--- src/rtl/muldiv_unit.sv ---
// rtl/muldiv_unit.sv - iterative multiply/divide unit with HI/LO registers
// Optional: define MULDIV_EARLY_OUT_EN to end multiplies once the multiplier is exhausted.
module muldiv_unit #(
  parameter int WIDTH = 32,
  localparam int CNT_W = $clog2(WIDTH + 1)
) (
  input  logic             clk,
  input  logic             reset,
  input  logic             start,
  input  logic [2:0]       op,
  input  logic [WIDTH-1:0] a,
  input  logic [WIDTH-1:0] b,
  input  logic             rd_req,
  input  logic             flush,
  output logic             busy,
  output logic             stall,
  output logic             done,
  output logic [WIDTH-1:0] hi,
  output logic [WIDTH-1:0] lo
);

  typedef enum logic [1:0] {IDLE, RUN, SIGN} state_t;

  state_t             state;
  logic [CNT_W-1:0]   count;
  logic               is_div;
  logic               neg_p;
  logic               neg_r;
  logic [2*WIDTH-1:0] acc;
  logic [2*WIDTH-1:0] mcand;
  logic [WIDTH-1:0]   mplier;

  logic               a_neg, b_neg;
  logic [WIDTH-1:0]   a_mag, b_mag;
  logic [WIDTH:0]     shifted, trial;
  logic [2*WIDTH-1:0] prod_fix;
  logic [WIDTH-1:0]   quo_fix, rem_fix;
  logic               last_iter, early_exit;

  always_comb begin
    a_neg    = ~op[0] & a[WIDTH-1];
    b_neg    = ~op[0] & b[WIDTH-1];
    a_mag    = a_neg ? -a : a;
    b_mag    = b_neg ? -b : b;
    // Division reuses acc[W-1:0] as partial remainder, mplier as dividend/quotient, mcand as divisor.
    shifted  = {acc[WIDTH-1:0], mplier[WIDTH-1]};
    trial    = shifted - {1'b0, mcand[WIDTH-1:0]};
    prod_fix = neg_p ? -acc : acc;
    quo_fix  = neg_p ? -mplier : mplier;
    rem_fix  = neg_r ? -acc[WIDTH-1:0] : acc[WIDTH-1:0];
    last_iter = (count == CNT_W'(WIDTH - 1));
`ifdef MULDIV_EARLY_OUT_EN
    early_exit = ~is_div && (mplier[WIDTH-1:1] == '0);
`else
    early_exit = 1'b0;
`endif
  end

  assign stall = busy & (start | rd_req);

  always_ff @(posedge clk or posedge reset) begin
    if (reset) begin
      state  <= IDLE;
      count  <= '0;
      is_div <= 1'b0;
      neg_p  <= 1'b0;
      neg_r  <= 1'b0;
      acc    <= '0;
      mcand  <= '0;
      mplier <= '0;
      hi     <= '0;
      lo     <= '0;
      busy   <= 1'b0;
      done   <= 1'b0;
    end else begin
      done <= 1'b0;
      if (flush) begin
        state <= IDLE;
        busy  <= 1'b0;
      end else begin
        case (state)
          IDLE: begin
            if (start && !op[2]) begin
              is_div <= op[1];
              count  <= '0;
              busy   <= 1'b1;
              acc    <= '0;
              neg_p  <= a_neg ^ b_neg;
              if (op[1]) begin
                mcand  <= {{WIDTH{1'b0}}, b_mag};
                mplier <= a_mag;
                neg_r  <= a_neg;
                state  <= RUN;
                // Divide by zero: HI gets the raw dividend, LO all ones, no sign fix.
                if (b == '0) begin
                  acc    <= {{WIDTH{1'b0}}, a};
                  mplier <= '1;
                  neg_p  <= 1'b0;
                  neg_r  <= 1'b0;
                  state  <= SIGN;
                end
              end else begin
                mcand  <= {{WIDTH{1'b0}}, a_mag};
                mplier <= b_mag;
                neg_r  <= 1'b0;
                state  <= RUN;
`ifdef MULDIV_EARLY_OUT_EN
                if (b == '0) state <= SIGN;
`endif
              end
            end else if (start && op == 3'd4) begin
              hi <= a;
            end else if (start && op == 3'd5) begin
              lo <= a;
            end
          end
          RUN: begin
            count <= count + 1'b1;
            if (is_div) begin
              if (!trial[WIDTH]) begin
                acc[WIDTH-1:0] <= trial[WIDTH-1:0];
                mplier         <= {mplier[WIDTH-2:0], 1'b1};
              end else begin
                acc[WIDTH-1:0] <= shifted[WIDTH-1:0];
                mplier         <= {mplier[WIDTH-2:0], 1'b0};
              end
            end else begin
              if (mplier[0]) acc <= acc + mcand;
              mcand  <= mcand << 1;
              mplier <= mplier >> 1;
            end
            if (last_iter || early_exit) state <= SIGN;
          end
          SIGN: begin
            if (is_div) begin
              hi <= rem_fix;
              lo <= quo_fix;
            end else begin
              hi <= prod_fix[2*WIDTH-1:WIDTH];
              lo <= prod_fix[WIDTH-1:0];
            end
            state <= IDLE;
            busy  <= 1'b0;
            done  <= 1'b1;
          end
          default: begin
            state <= IDLE;
            busy  <= 1'b0;
          end
        endcase
      end
    end
  end

endmodule

--- config.mk ---
export PLATFORM = ihp-sg13g2
export DESIGN_NAME = muldiv_unit
export DESIGN_NICKNAME = d
export VERILOG_FILES = /design/src/rtl/muldiv_unit.sv
export SDC_FILE = /design/constraint.sdc
export NUM_CORES = 1
export LEC_CHECK = 0
export BUFFER_PORTS_ARGS = -buffer_cell sg13g2_buf_2
export CAP_MARGIN = 20
export CORE_MARGIN = 20
export CORE_UTILIZATION = 41
export CTS_CLUSTER_SIZE = 4
export DETAILED_ROUTE_END_ITERATION = 6
export PLACE_DENSITY = 0.55
export RECOVER_POWER = 100
export SLEW_MARGIN = 20
export SYNTH_ARGS = -nofsm -noshare
export SYNTH_HDL_FRONTEND = slang
export SYNTH_SLANG_ARGS = --single-unit
--- constraint.sdc ---
create_clock -name clk -period 7.1 [get_ports clk]
set_clock_uncertainty 0.2 [all_clocks]
set_input_delay 0.355 -clock clk [delete_from_list [all_inputs] [get_ports clk]]
set_output_delay 0.355 -clock clk [all_outputs]
set_load 0.02 [all_outputs]
==> results.json <==
{
  "synth_comb_area_leader": "simple AND/OR/NAND/NOR gates",
  "cp_max_fo": 8,
  "grt.overflow.total": 0,
  "setup.worst_path.class": "in2reg",
  "cts.reportedPaths.clkPinSlew_ps": 20,
  "setup_violations": 0,
  "wl_per_cell_um": 34.99,
  "setup_tns_ps": 0,
  "insertion_delay_ps": 330,
  "grt_pass1_wl_mm": 168.1,
  "clock-sinks": 237,
  "seq_area_frac_synth_pct": 28.76,
  "min_period_over_period_pct": 74.11,
  "regArea_mm2": 0.01161,
  "drtAntennaViolNets": 0,
  "cts_htree_levels": 4,
  "io_pins": 139,
  "cts_buffers": 77,
  "tightest_slew_ps": 1011,
  "dp_hpwl_mm": 93.35,
  "multi_input_area_mm2": 0.02433,
  "syn-cell-area_mm2": 0.04038,
  "start_util_pct": 41.56,
  "rsz0062_at_grt": "no",
  "arrival_ps": 5250,
  "taps": 0,
  "grt_pass1_vias": 22005,
  "vias": 22705,
  "hold_buffers": 0,
  "drc_errors": 0,
  "relSlewSlack_pct": 59.67,
  "rows": 82,
  "powerDensity_mw_per_mm2": 203.2,
  "port_buffers": 138,
  "track_usage_pct": 11.74,
  "ys_ff_latch": 237,
  "period_minus_slack_ps": 5262,
  "yosysWarnings": 1,
  "violations": "max-fanout violations",
  "antenna_found_initial": 0,
  "syn_area_per_cell_um2": 12.56,
  "clockRootBuffer": "buf_16",
  "finalWirelength_mm": 115.5,
  "grt_max_degree": 17,
  "p_leak_nw": 3540,
  "peakVddDrop_v": 0.01096,
  "muxShareOfSynthArea_pct": 3.999,
  "critical_path.max_stage_delay_ps": 820,
  "ys_types": 34,
  "status": "finished, violations left",
  "n_antenna_cell": 0,
  "dieArea_mm2": 0.1252,
  "fin_nets": 3370,
  "fill_cells": 6129,
  "hold_class": "in2reg",
  "vias_per_cell": 6.876,
  "drtIter0Drc": 1514,
  "cts_resized": 0,
  "drv_slew": 0,
  "hold_viol_final": 0,
  "total_power_mw": 8.901,
  "cp.required_ps": 7090,
  "crit_path_end_kind": "register",
  "die_h_um": 353.8,
  "cts_setup_buffers": 0,
  "drv_fanout": 1,
  "syn_to_final_growth_pct": 8.501,
  "synthesis.nets": 3286,
  "place_congestion": 0.5749,
  "fmax_mhz": 190.0,
  "first_pass_iters": 4,
  "slowest_stage": "nor4_1",
  "synth_compound_area_share_pct": 21.59,
  "max_cap_violations": 0,
  "cts_tree": "done",
  "cts_buffer_depth": 3,
  "path_cells": "buf_1 > nor4_1 > nand4_1 > nor4_1 > nand4_1 > nor2_1 > nand3b_1 > nor4_1 > nand3b_1 > nor3_1 > nand2b_2 > buf_1 > nor2_1 > buf_1 > a221oi_1 > o21ai_1",
  "synth-xor-area-share_pct": 12.12,
  "synthCells": 3214,
  "worstHoldPathCells": 3,
  "die_x_um": 353.8,
  "start_kind": "input pin",
  "coreArea_mm2": 0.09715,
  "reg2reg_depth": 16,
  "synthSimpleGateAreaFrac_pct": 22.81,
  "drive_gt1_share_pct": 4.755
}
per-layer routing:
layer   vias to the layer above  GRT usage [%]  wire length, um
Metal1                    11091              -                -
Metal2                    10718          26.14            51700
Metal3                      876          20.84            57370
Metal4                       20         0.4057             6331
Metal5                        -        0.02702              144
cell usage in the layout, fill, tap and decap left out, types with 84 or more instances in the layout:
cell,count
o21ai_1,402
buf_1,373
nand2_1,348
a21oi_1,270
nor2_1,259
dfrbpq_1,237
xnor2_1,234
inv_1,156
xor2_1,103
mux2_1,89
a22oi_1,89
nor3_1,84
cells by family after synthesis:
family / count (synthesis)
AOI/OAI and AO/OA: 881
xor gates and xnor gates: 337
buffers and inverters: 593
DFF: 237
muxes: 89
and+or+nand+nor: 1077
Yosys cell counts:
master    instances  area share [%]
mux2_1           89             4.0
a21oi_1         270             6.1
nand4_1          21            0.57
a221oi_1         73             2.6
nand3_1          49             1.1
nor4_2            9            0.49
inv_1           155             2.1
dfrbpq_1        237              29
and2_1           76             1.7
a22oi_1          89             2.4
nand2b_1         55             1.2
xnor2_1         234             8.4
buf_8             5            0.29
buf_2            49             1.1
nand2b_2          1           0.036
nand3b_1         17            0.53
or3_1            19            0.60
buf_4            19            0.68
or4_1            16            0.58
xor2_1          103             3.7
nor4_1           24            0.65
nor2b_1          37            0.83
a21o_1           47             1.5
nand2_2           1           0.027
o21ai_1         402             9.0
nor3_2            5            0.20
nor2_2            2           0.054
nor3_1           81             1.8
and4_1            5            0.18
nor2_1          257             4.6
and3_1           13            0.41
or2_1            42            0.94
nand2_1         347             6.2
buf_1           365             6.6
area by class of cell:
cell class	count	area share (%)
clock buffers	81	8.386
clock inverters	2	0.02899
inverters	155	1.926
multi-input cells	2384	55.53
flip-flops and latches	237	26.50
repair buffers	443	7.628
sequential cells by signal, summed over array words and instances (netlist names):
register  flops
state         2
acc          64
hi           32
busy          1
count         6
neg_r         1
lo           32
neg_p         1
mplier       32
done          1
mcand        64
is_div        1
through the flow:
stage	worst slack [ps]	utilization, %	instances	hold WS (ps)	area [um2]
final	1838	45.10	3302	59.57	43810
after global placement	2643	41.54	3219	73.64	40360
after global routing	1444	45.10	3302	37.65	43810
after floorplan	2329	-	3214	69.87	40380
after detailed placement	2469	41.54	3219	76.80	40360
after CTS	2844	45.33	3302	21.71	44040
final timing paths:
path                                     from                   to  slack (ps)
max                                      b[0]  acc[23]$_DFFE_PP0P_        1840
min                                     flush     busy$_DFFE_PP0P_          60
max reg2reg                acc[2]$_DFFE_PP0P_   hi[27]$_DFFE_PP0P_        2780
min reg2reg                 lo[7]$_DFFE_PP0P_    lo[7]$_DFFE_PP0P_          80
max in group asynchronous               reset   lo[26]$_DFFE_PP0P_        5050
min in group asynchronous               reset   hi[13]$_DFFE_PP0P_         170
where the power goes:
group	switching (mW)	internal (mW)
logic	2.41	1.41
clock network	0.624	1.65
registers	0.363	2.43
worst max-delay path: cells and delay by family:
family	cells	cell delay, ps
AO/OA/AOI/OAI	2	220
buffers and inverters	3	640
AND/OR/NAND/NOR	11	4000
Note: power is estimated with default switching activity, not from simulation.
